File: src/rtl/riscv_prog_loader_pkg.sv
// riscv_loader_pkg: shared state encoding and word geometry for the program loader.
package riscv_loader_pkg;
    typedef enum logic [1:0] {IDLE, LOAD, WRITE, RELEASE} state_t;
    localparam int BYTES_PER_WORD = 4;
    localparam int LANE_W = 2;
endpackage

File: src/rtl/riscv_prog_loader_if.sv
// riscv_prog_loader_if: host byte stream, memory write port and core control of the loader.
interface riscv_prog_loader_if #(parameter int ADDR_W = 10) ();
    logic              start;
    logic              byte_valid;
    logic [7:0]        byte_data;
    logic              byte_last;
    logic              byte_ready;
    logic              mem_we;
    logic [ADDR_W-1:0] mem_addr;
    logic [31:0]       mem_wdata;
    logic              core_rst_n;
    logic              busy;
    logic              done;
    logic [ADDR_W:0]   word_count;
    logic              err_partial;
    logic              err_overflow;

    modport master (
        output start, byte_valid, byte_data, byte_last,
        input  byte_ready, mem_we, mem_addr, mem_wdata, core_rst_n, busy, done,
               word_count, err_partial, err_overflow
    );
    modport slave (
        input  start, byte_valid, byte_data, byte_last,
        output byte_ready, mem_we, mem_addr, mem_wdata, core_rst_n, busy, done,
               word_count, err_partial, err_overflow
    );
endinterface

File: src/rtl/riscv_prog_loader_word_pack.sv
// loader_word_pack: little-endian byte-lane assembly of one 32-bit instruction word.
module loader_word_pack
    import riscv_loader_pkg::*;
(
    input  logic        clk,
    input  logic        rst_n,
    input  logic        i_clr,
    input  logic        i_load,
    input  logic [7:0]  i_data,
    output logic        o_word_full,
    output logic [31:0] o_word
);
    logic [LANE_W-1:0] r_lane;
    logic [31:0]       r_word;

    always_ff @(posedge clk or negedge rst_n) begin
        if (!rst_n) begin
            r_lane <= '0;
            r_word <= '0;
        end else if (i_clr) begin
            r_lane <= '0;
            r_word <= '0;
        end else if (i_load) begin
            r_word[{r_lane, 3'b000} +: 8] <= i_data;
            r_lane                        <= r_lane + 1'b1;
        end
    end

    // High while the next accepted byte completes the word.
    assign o_word_full = (r_lane == LANE_W'(BYTES_PER_WORD - 1));
    assign o_word      = r_word;
endmodule

File: src/rtl/riscv_prog_loader.sv
// riscv_prog_loader: streams a byte image into instruction memory while holding the core in reset.
module riscv_prog_loader
    import riscv_loader_pkg::*;
#(
    parameter int ADDR_W = 10
) (
    input  logic                clk,
    input  logic                rst_n,
    riscv_prog_loader_if.slave  bus
);
    localparam logic [ADDR_W:0] CAP = {1'b1, {ADDR_W{1'b0}}};

    state_t            r_state, w_next;
    logic              r_last, r_we, r_done, r_core_rst_n, r_err_partial, r_err_overflow;
    logic [ADDR_W-1:0] r_addr;
    logic [ADDR_W:0]   r_count;
    logic              w_start, w_hs, w_ovf, w_load, w_clr, w_full;
    logic [31:0]       w_word;

    assign w_start = (r_state == IDLE) & bus.start;
    assign w_hs    = (r_state == LOAD) & bus.byte_valid;
    assign w_ovf   = (r_count == CAP);
    assign w_load  = w_hs & ~w_ovf;
    assign w_clr   = w_start | (r_state == WRITE);

    loader_word_pack u_pack (
        .clk        (clk),
        .rst_n      (rst_n),
        .i_clr      (w_clr),
        .i_load     (w_load),
        .i_data     (bus.byte_data),
        .o_word_full(w_full),
        .o_word     (w_word)
    );

    always_comb begin
        w_next = r_state;
        case (r_state)
            IDLE:    w_next = bus.start ? LOAD : IDLE;
            LOAD:    if (w_hs) w_next = w_ovf ? (bus.byte_last ? RELEASE : LOAD)
                                              : ((w_full | bus.byte_last) ? WRITE : LOAD);
            WRITE:   w_next = r_last ? RELEASE : LOAD;
            default: w_next = IDLE;
        endcase
    end

    always_ff @(posedge clk or negedge rst_n) begin
        if (!rst_n) r_state <= IDLE;
        else        r_state <= w_next;
    end

    always_ff @(posedge clk or negedge rst_n) begin
        if (!rst_n) begin
            r_we           <= 1'b0;
            r_done         <= 1'b0;
            r_core_rst_n   <= 1'b0;
            r_last         <= 1'b0;
            r_addr         <= '0;
            r_count        <= '0;
            r_err_partial  <= 1'b0;
            r_err_overflow <= 1'b0;
        end else begin
            r_we         <= (w_next == WRITE);
            r_done       <= (w_next == RELEASE);
            // The core runs whenever no session is loading, including the release cycle.
            r_core_rst_n <= (w_next == IDLE) | (w_next == RELEASE);
            if (w_start) begin
                r_last         <= 1'b0;
                r_addr         <= '0;
                r_count        <= '0;
                r_err_partial  <= 1'b0;
                r_err_overflow <= 1'b0;
            end
            if (w_load & bus.byte_last) begin
                r_last <= 1'b1;
                if (!w_full) r_err_partial <= 1'b1;
            end
            if (w_hs & w_ovf) r_err_overflow <= 1'b1;
            if (r_state == WRITE) begin
                r_count <= r_count + 1'b1;
                if (r_addr != '1) r_addr <= r_addr + 1'b1;
            end
        end
    end

    assign bus.byte_ready   = (r_state == LOAD);
    assign bus.busy         = (r_state != IDLE);
    assign bus.mem_we       = r_we;
    assign bus.mem_addr     = r_addr;
    assign bus.mem_wdata    = w_word;
    assign bus.core_rst_n   = r_core_rst_n;
    assign bus.done         = r_done;
    assign bus.word_count   = r_count;
    assign bus.err_partial  = r_err_partial;
    assign bus.err_overflow = r_err_overflow;
endmodule

File: src/flat_wrapper.sv
// flat-port wrapper written by rule: the top's interface ports become plain ports
module riscv_prog_loader_flat import riscv_loader_pkg::*;
#(
    parameter int ADDR_W = 10
)
  (clk, rst_n, bus_start, bus_byte_valid, bus_byte_data, bus_byte_last, bus_byte_ready, bus_mem_we, bus_mem_addr, bus_mem_wdata, bus_core_rst_n, bus_busy, bus_done, bus_word_count, bus_err_partial, bus_err_overflow);
  riscv_prog_loader_if #(.ADDR_W(ADDR_W)) bus_i ();
  input  logic clk;
  input  logic rst_n;
  input wire logic [$bits(bus_i.start)-1:0] bus_start;
  input wire logic [$bits(bus_i.byte_valid)-1:0] bus_byte_valid;
  input wire logic [$bits(bus_i.byte_data)-1:0] bus_byte_data;
  input wire logic [$bits(bus_i.byte_last)-1:0] bus_byte_last;
  output wire logic [$bits(bus_i.byte_ready)-1:0] bus_byte_ready;
  output wire logic [$bits(bus_i.mem_we)-1:0] bus_mem_we;
  output wire logic [$bits(bus_i.mem_addr)-1:0] bus_mem_addr;
  output wire logic [$bits(bus_i.mem_wdata)-1:0] bus_mem_wdata;
  output wire logic [$bits(bus_i.core_rst_n)-1:0] bus_core_rst_n;
  output wire logic [$bits(bus_i.busy)-1:0] bus_busy;
  output wire logic [$bits(bus_i.done)-1:0] bus_done;
  output wire logic [$bits(bus_i.word_count)-1:0] bus_word_count;
  output wire logic [$bits(bus_i.err_partial)-1:0] bus_err_partial;
  output wire logic [$bits(bus_i.err_overflow)-1:0] bus_err_overflow;
  assign bus_i.start = bus_start;
  assign bus_i.byte_valid = bus_byte_valid;
  assign bus_i.byte_data = bus_byte_data;
  assign bus_i.byte_last = bus_byte_last;
  assign bus_byte_ready = bus_i.byte_ready;
  assign bus_mem_we = bus_i.mem_we;
  assign bus_mem_addr = bus_i.mem_addr;
  assign bus_mem_wdata = bus_i.mem_wdata;
  assign bus_core_rst_n = bus_i.core_rst_n;
  assign bus_busy = bus_i.busy;
  assign bus_done = bus_i.done;
  assign bus_word_count = bus_i.word_count;
  assign bus_err_partial = bus_i.err_partial;
  assign bus_err_overflow = bus_i.err_overflow;
  riscv_prog_loader #(.ADDR_W(ADDR_W)) u_core (.clk(clk), .rst_n(rst_n), .bus(bus_i));
endmodule
File: config.mk
export PLATFORM = asap7
export DESIGN_NAME = riscv_prog_loader_flat
export DESIGN_NICKNAME = d
export VERILOG_FILES = /design/src/rtl/riscv_prog_loader_pkg.sv /design/src/rtl/riscv_prog_loader_if.sv /design/src/rtl/riscv_prog_loader_word_pack.sv /design/src/rtl/riscv_prog_loader.sv /design/src/flat_wrapper.sv
export SDC_FILE = /design/constraint.sdc
export NUM_CORES = 1
export LEC_CHECK = 0
export BUFFER_PORTS_ARGS = -buffer_cell BUFx2_ASAP7_75t_R
export CORE_AREA = 1.5 1.5 10.8 11
export CORNER = BC
export CTS_CLUSTER_SIZE = 16
export DETAILED_ROUTE_END_ITERATION = 6
export DIE_AREA = 0 0 12.3 12.5
export PLACE_DENSITY_LB_ADDON = 0.3
export SYNTH_ARGS = -nofsm -noshare
export SYNTH_HDL_FRONTEND = slang
export SYNTH_SLANG_ARGS = --single-unit
File: constraint.sdc
# times in ps, capacitances in fF
create_clock -name clk -period 248 [get_ports clk]
set_input_delay 49.6 -clock clk [delete_from_list [all_inputs] [get_ports clk]]
set_output_delay 49.6 -clock clk [all_outputs]
set_load 2 [all_outputs]
# Word level (Yosys, flattened, before mapping)
# Index checks and enable logic that the tools add are counted.
[op_classes]
add_sub_neg = 4
n_mul = 0
div_mod_pow = 0
n_lt_le_gt_ge = 0
n_eq_ne = 7
shift = 2
muxes = 23
n_bitwise = 9
n_reduce_logical = 7
[op_table]
columns = ["op", "n"]
rows = [
  ["$mux 32", 2],
  ["$bwmux 32", 1],
  ["$shift 8x7->32 const A", 1],
  ["$shiftx 8x7->32", 1],
  ["$mux 10", 3],
  ["$mux 11", 2],
  ["$mux 2", 7],
  ["$add 11x1->11 const B", 1],
  ["$eq 11x11->1 const B", 1],
  ["$add 10x1->10 const B", 1],
  ["$ne 10x10->1 const B", 1],
  ["$reduce_bool 2->1", 5],
  ["$eq 2x2->1 const B", 4],
  ["$mux 1", 7],
  ["$neg 5->7", 1],
  ["$pmux 2 s3", 1],
  ["$and 1x1->1", 5],
  ["$logic_not 2->1", 2],
  ["$or 1x1->1", 3],
  ["$add 2x1->2 const B", 1],
  ["$eq 2x1->1 const B", 1],
  ["$not 1->1", 1],
]
[totals]
register_bits = 63
latch_bits = 0
mem_bits_rw = 0
mem_bits_ro = 0
in_bits = 13
memories = 0

# Depth between registers and ports, before layout
# Gate-level depths: netlist (run 1).
[depth]
ltp_word = 8
depth_mapped = 8
ltp_nobuf = 5

# Hierarchy
# From an unflattened synthesis (run 1), not the netlist that was laid out.
[hier_totals]
cells_unflattened = 371
hier_area_um2 = 50.709
[by_module_without_submodules]
columns = ["module", "n_inst", "cells_per_inst", "area_per_inst_um2", "seq_area_each_um2"]
rows = [
  ["loader_word_pack", 1, 199, 26.754, 12.889],
  ["riscv_prog_loader", 1, 172, 23.955, 10.993],
]

# Worst setup path before layout (run 1)
# Ideal clock, no wire load.
[synth_path]
kind = "register -> register"
start = "register u_core.r_count[6] (netlist: u_core.bus.word_count[6])"
end = "register u_core.u_pack.r_word[13] (netlist: u_core.u_pack.o_word[13])"
setup_time_ps = 14.8
t_arrival_ps = 186.3
required_ps = 233.2
slack_ps = 46.9
stages_incl_launch_ff = 7
n_path_buf = 1
synth_period_minus_slack_ps = 201.1
path_cell_list = "DFFASRHQNx1 AND4x1 AND4x2 AOI211x1 BUFx6f NAND2x2 OA211x2"
[synth_via]
elab_chain_len = 4
[synth_rtl]
columns = ["element", "line_no", "rtl"]
rows = [
  ["start: declaration", "riscv_prog_loader.sv:16", "logic [ADDR_W:0] r_count;"],
  ["start signal: assignment", "riscv_prog_loader.sv:80", "r_count <= r_count + 1'b1;"],
  ["$eq 11x11->1", "riscv_prog_loader.sv:22", "assign w_ovf = (r_count == CAP);"],
  ["$not 1->1", "riscv_prog_loader.sv:23", "assign w_load = w_hs & ~w_ovf;"],
  ["$and 1x1->1", "riscv_prog_loader.sv:23", ""],
  ["$reduce_bool 2->1 (no source line)", "-", ""],
  ["end signal: indexed assignment", "riscv_prog_loader_word_pack.sv:24", "r_word[{r_lane, 3'b000} +: 8] <= i_data;"],
  ["end: declaration", "riscv_prog_loader_word_pack.sv:14", "logic [31:0] r_word;"],
]
# No other way between the ends.
# A chain may end at the register's enable or synchronous reset.

# Worst setup path after layout (run 1)
[layout_path]
start = "register u_core.r_state[0]"
end = "output bus_byte_ready"
[layout_via]
elab_chain_len = 1
[layout_rtl]
columns = ["element", "line_no", "rtl"]
rows = [
  ["start: declaration", "riscv_prog_loader.sv:13", "state_t r_state, w_next;"],
  ["start signal: assignment", "riscv_prog_loader.sv:49", "else r_state <= w_next;"],
  ["$eq 2x1->1", "riscv_prog_loader.sv:86", "assign bus.byte_ready = (r_state == LOAD);"],
  ["end: declaration", "flat_wrapper.sv:14", "output wire logic [$bits(bus_i.byte_ready)-1:0] bus_byte_ready;"],
]
# No other way between the ends.

==> results of run 1 <==
stage by stage:
| stage | power, W | cells | hold slack (ps) | setup slack, ps |
|---|---|---|---|---|
| floorplan | 0.000951 | 394 | 32.7 | 46.9 |
| detailed placement | 0.00108 | 521 | 44.8 | 37.3 |
| global route | 0.00140 | 537 | 13.3 | 19.2 |
| CTS | 0.00135 | 537 | 15.0 | 26.4 |
| finish | 0.00135 | 537 | 12.5 | 26.9 |
| global placement | 0.00107 | 521 | 43.0 | 39.7 |
state kept, by name (all words and copies together), names as in the netlist:
signal	count
u_core.bus.mem_we	1
u_core.u_pack.r_lane	2
u_core.r_last	1
u_core.bus.err_partial	1
u_core.bus.word_count	11
u_core.r_state	2
u_core.bus.done	1
u_core.bus.mem_addr	10
u_core.bus.err_overflow	1
u_core.bus.core_rst_n	1
u_core.u_pack.o_word	32
worst paths after layout:
| kind | end | slack (ps) | cells past startpoint | from |
|---|---|---|---|---|
| setup / recovery | bus_byte_ready | 27 | 3 | u_core.r_state[0] |
| hold / removal | u_core.bus.word_count[1] | 12 | 1 | rst_n |
| setup reg to reg | u_core.u_pack.o_word[8] | 32 | 6 | u_core.bus.word_count[6] |
| hold reg to reg | u_core.bus.word_count[7] | 45 | 1 | u_core.bus.word_count[7] |
| max in group asynchronous | u_core.u_pack.o_word[21] | 169 | 2 | rst_n |
| min in group clk | u_core.r_last | 17 | 2 | bus_byte_last |
critical path: cells and delay by family, from the launching register on:
family | cells | cell delay (ps)
buf+inv | 2 | 38
simple gates | 1 | 22
flops | 1 | 65
cells in the final DEF (no fill, tap or decap), types with 4 or more instances in the layout:
cell type,netlist,layout
BUFx3,4,4
NAND2x1,16,16
DFFASRHQNx1,63,63
OA211x2,34,34
BUFx2,12,81
AO32x1,6,6
OR2x2,4,4
OR4x1,10,10
OR3x1,15,15
OA21x2,5,5
AND2x2,5,5
AND3x1,10,10
INVx1,71,71
AO21x1,37,37
TIEHIx1,1,63
NOR2x1,7,7
OAI21x1,5,5
cells by family after synthesis:
logic type	Yosys count	synth area share
other	1	0.000937
AO/OA/AOI/OAI	97	0.224
XOR/XNOR	2	0.00718
AND/OR/NAND/NOR	77	0.153
buffers and inverters	92	0.104
flip-flops	63	0.511
final cells by class:
| cell class | count | area (sq um) | area share |
|---|---|---|---|
| Clock buffer | 12 | 1.30 | 0.0227 |
| Tie cell | 63 | 2.76 | 0.0481 |
| Timing Repair Buffer | 78 | 5.89 | 0.103 |
| Sequential cell | 63 | 23.9 | 0.417 |
| Multi-Input combinational cell | 176 | 17.9 | 0.313 |
| Inverter | 73 | 3.22 | 0.0563 |
| Clock inverter | 4 | 0.306 | 0.00535 |
| Tap cell | 68 | 1.98 | 0.0346 |
power breakdown:
part	total, W	internal (W)	switching, W
logic	0.000606	0.000274	0.000332
clock network	0.000275	0.000129	0.000146
registers	0.000466	0.000400	0.0000661
metal layers:
layer  vias to the layer above  part of all wire
M1                        1321                 -
M7                           -                 0
M3                         300              0.50
M6                           0                 0
M5                           0             0.042
M4                          53              0.13
M2                        1941              0.33
==> run metrics, run 1 <==
status complete, no violations; top_reg_cell synth DFFASRHQNx1; Synth Warn # 1; WS Path Type reg -> out; DR vias/cell 6.73; setup_tns 0 ps; Starting DRT DRC Count 141; grt M3 use 0.164; Startpoint Class flip-flop; max incr delay on CP 65 ps; VDD IR max slightly below 7000 uV; Synth cell types 35; Reg clk slew, reported paths 24 ps; clock latency on the worst-skew pair 46 ps; FF+latch count, synth 63; grt M4 use 0.0214; overall fraction of global-route tracks in use 0.0823; M2 Use GR 0.190; Hold Path Class in -> async; Power Density 23500 nW/um^2; Max Cap Viol 0; synthesis-to-finish area growth 22.6%; M4 wire length 127 microns; Leak 27.2 nW; Initial Util 0.548; Inserted Diodes 0; Port Buffers 72; WL/cell around 1.9 microns; syn_area_per_cell 0.141 sq um; placed cell area 55.7 sq um; Worst Path Max Fanout 9; CP max stage cell DFFASRHQNx1; FP Rows 34; routed via count 3615; # DRC 0; fmax between 4000 and 5000 MHz; GPL Wtd Cong between 0.5 and 0.6; CTS buffer count 9; part of the cycle the worst path needs 0.891; Post-synth top cells INVx1 (71), DFFASRHQNx1 (63), AO21x1 (37); cts hold-fix bufs 0; Fin. Hold Viols 0; vias in the first global route about 3.3k; Final Slew Violations 0; die area about 150 sq um; sequential fraction of the synthesis area 0.511; critical path endpoint category primary output; Yosys top cell area share 0.511; CTS tree built; # IOs 73; final WL 1.01 mm; dpl hpwl between 700 and 800 microns; CP Data Required Time between 150 and 200 ps; wire length on M3 511 microns; final setup fails 0; Max Buffers Root-to-Sink 2; number of fill cells 470; fin util 0.672; Slew headroom 0.661; post-CTS resize count 0; GR peak layer M2; global-route wire length before repair 1.61 mm; number of post-CTS setup repair buffers 0; first-pass iteration count of the detailed router 4; Final #Nets 477; main area contributors after synthesis DFFASRHQNx1 (51%), OA211x2 (8.5%), AO21x1 (6.9%); ys async rst share 1.00; CP cell instances INVx1 -> AND2x2 -> BUFx2; netlist area before placement approximately 47 sq um; design area 57.3 sq um; most common cell in the netlist INVx1; M2 wire length between 300 and 400 microns; share of layout cells above drive strength 1 0.324; H-tree depth 3; Root Buffer BUFx2; Worst-Margin Slew approximately 110 ps; largest net degree at the start of global routing 35; Arr. time, crit path between 150 and 200 ps; die width 12.3 microns; die height 12.5 microns; Placeable Area around 85 sq um; crit path time final 221 ps; cell taking the most area after synthesis DFFASRHQNx1; antenna-violating nets left 0; CTS Sinks 63; unrepaired setup endpoints after global routing no; Post-Synthesis Cells 332; gr ovfl total 0; skew final 4.26 ps
No activity file was read; power rests on OpenSTA's default activity.
==> run 2, diff against run 1 <==
CORE_AREA = 1.5 1.5 10.5 10.7   (was 1.5 1.5 10.8 11)
DIE_AREA = 0 0 12 12.2   (was 0 0 12.3 12.5)
clock period = 281 ps   (was 248 ps; I/O delays follow)
==> run 2 against run 1 <==
Effect of this change: sequential power fell by 11%; total power fell by 14%; cell count fell by 0.74%; register-to-register slack barely moved; final area fell by 0.74%; clock-buffer cell count did not move; first-iteration DRC count fell by 22%; worst hold slack improved by 12 ps; sequential share of layout area rose by 0.31 points; wire length fell by 1.5%; combinational power fell by 14%; global-route usage rose by 0.16 points.
==> run metrics, run 2 (same netlist as run 1, synthesis figures left out) <==
global-route wire length before repair 1.61 mm; RR Endpoint u_core.u_pack.o_word[12]; post-CTS resize count 0; M4 wire length 129 microns; Worst Path Max Fanout 12; M2 wire length 344 microns; WS Path Type reg -> reg; Power Density around 20000 nW/um^2; largest net degree at the start of global routing 38; setup_tns 0 ps; Placeable Area 79.9 sq um; overall fraction of global-route tracks in use 0.0839; skew final 4.35 ps; VDD IR max 5470 uV; clock latency on the worst-skew pair 46 ps; Final #Nets 475; Largest register FFs 32; Arr. time, crit path 282 ps; hold path startpoint bus_byte_last; Starting DRT DRC Count 110; crit path time final 249 ps; Startpoint Class flip-flop; Fin. Hold Viols 0; die width around 12 microns; cts hold-fix bufs 0; DR vias/cell 6.74; reg-to-reg slack, setup between 30 and 40 ps; Worst Reg2Reg Path Length in Cells 5; CTS Sinks 63; Hold Path Class in -> reg; first-pass iteration count of the detailed router 3; die area 146 sq um; # IOs 73; antenna-violating nets left 0; CTS buffer count 9; Root Buffer BUFx2; Final Slew Violations 0; most frequent cells in the layout BUFx2 (82), INVx1 (71), DFFASRHQNx1 (63), TIEHIx1 (63), AO21x1 (37); final WL 997 microns; Inserted Diodes 0; WL/cell 1.87 microns; worst r2r src u_core.bus.word_count[6]; synthesis-to-finish area growth 21.7%; status complete, no violations; H-tree depth 3; Max Cap Viol 0; gr ovfl total 0; final setup fails 0; dpl hpwl roughly 750 microns; number of post-CTS setup repair buffers 0; Slew headroom 0.620; number of cells on the worst hold path 2; total power 0.00116 W; CP Data Required Time 314 ps; GPL Wtd Cong 0.535; critical path endpoint category flip-flop; routed via count 3590; Leak 26.7 nW; die height 12.2 microns; Worst-Margin Slew about 120 ps; Reg clk slew, reported paths ~25 ps; fmax just over 4000 MHz; commonest non-fill, non-tap cell in the layout BUFx2; Max Buffers Root-to-Sink 2; vias in the first global route ~3.2k; part of the cycle the worst path needs 0.885; unrepaired setup endpoints after global routing no; wire length on M3 between 400 and 500 microns; FP Rows 33; Initial Util 0.585; Port Buffers 72; # DRC 0; share of layout cells above drive strength 1 0.321; hold endpoint u_core.r_last; CTS tree built
## run 2: cell types whose count changed in the layout (fill, tap and decap cells not counted)
cell and delta:
BUFx12 -1, BUFx2 +1, INVx5 +1, BUFx6f -1, BUFx3 -1, INVx3 -1
## run 2: cell type report
cell class	count	area, sq um
sequential	63	23.9
clock buffer	12	1.14
tie	63	2.76
tap	66	1.92
fill	484	23.0
multi-input combinational	176	17.9
inverter	73	3.22
clock inverter	4	0.335
timing repair buffer	76	5.66
## run 2: metrics by stage
stage | util | cell area (sq um) | hold WS, ps | instances | setup slack (ps)
2_1_floorplan | - | 49.4 | 39.3 | 394 | 79.9
3_3_place_gp | 0.693 | 55.4 | 43.1 | 517 | 43.3
3_5_place_dp | 0.693 | 55.4 | 43.7 | 517 | 37.2
4_1_cts | 0.712 | 56.8 | 23.5 | 533 | 33.1
5_1_grt | 0.712 | 56.8 | 21.4 | 533 | 24.9
6_report | 0.712 | 56.8 | 24.1 | 533 | 32.3
## run 2: per-layer routing
metal / track usage / vias up / share of wire
M7: 0 / - / 0
M6: 0 / 0 / 0
M5: 0.0362 / 0 / 0.057
M4: 0.0242 / 57 / 0.13
M3: 0.156 / 294 / 0.47
M2: 0.197 / 1922 / 0.35
M1: - / 1317 / -
## run 2: how the worst max path moves through the flow
stage	startpoint	endpoint	cells after the start	slack, ps
6_report	u_core.bus.word_count[6]	u_core.u_pack.o_word[12]	5	32
5_1_grt	u_core.bus.word_count[6]	u_core.u_pack.o_word[15]	5	25
4_1_cts	u_core.bus.word_count[6]	u_core.u_pack.o_word[12]	5	33
3_5_place_dp	u_core.bus.word_count[6]	u_core.u_pack.o_word[12]	5	37
3_3_place_gp	u_core.bus.word_count[6]	u_core.u_pack.o_word[12]	5	43
2_1_floorplan	u_core.bus.word_count[6]	u_core.u_pack.o_word[13]	6	80
## run 2: where the power goes
group          leakage, nW  total (W)  internal [W]  switching [W]
clock                 1.06   0.000224     0.0000958       0.000128
combinational         19.1   0.000523      0.000238       0.000284
sequential            6.52   0.000417      0.000353      0.0000636
## run 2: critical path, cell delays in order, from the launching register on
cell and delay [ps]:
DFFASRHQNx1 57, AND4x1 26, AND4x2 34, AOI211x1 56
NAND2x2 35, OA211x2 26
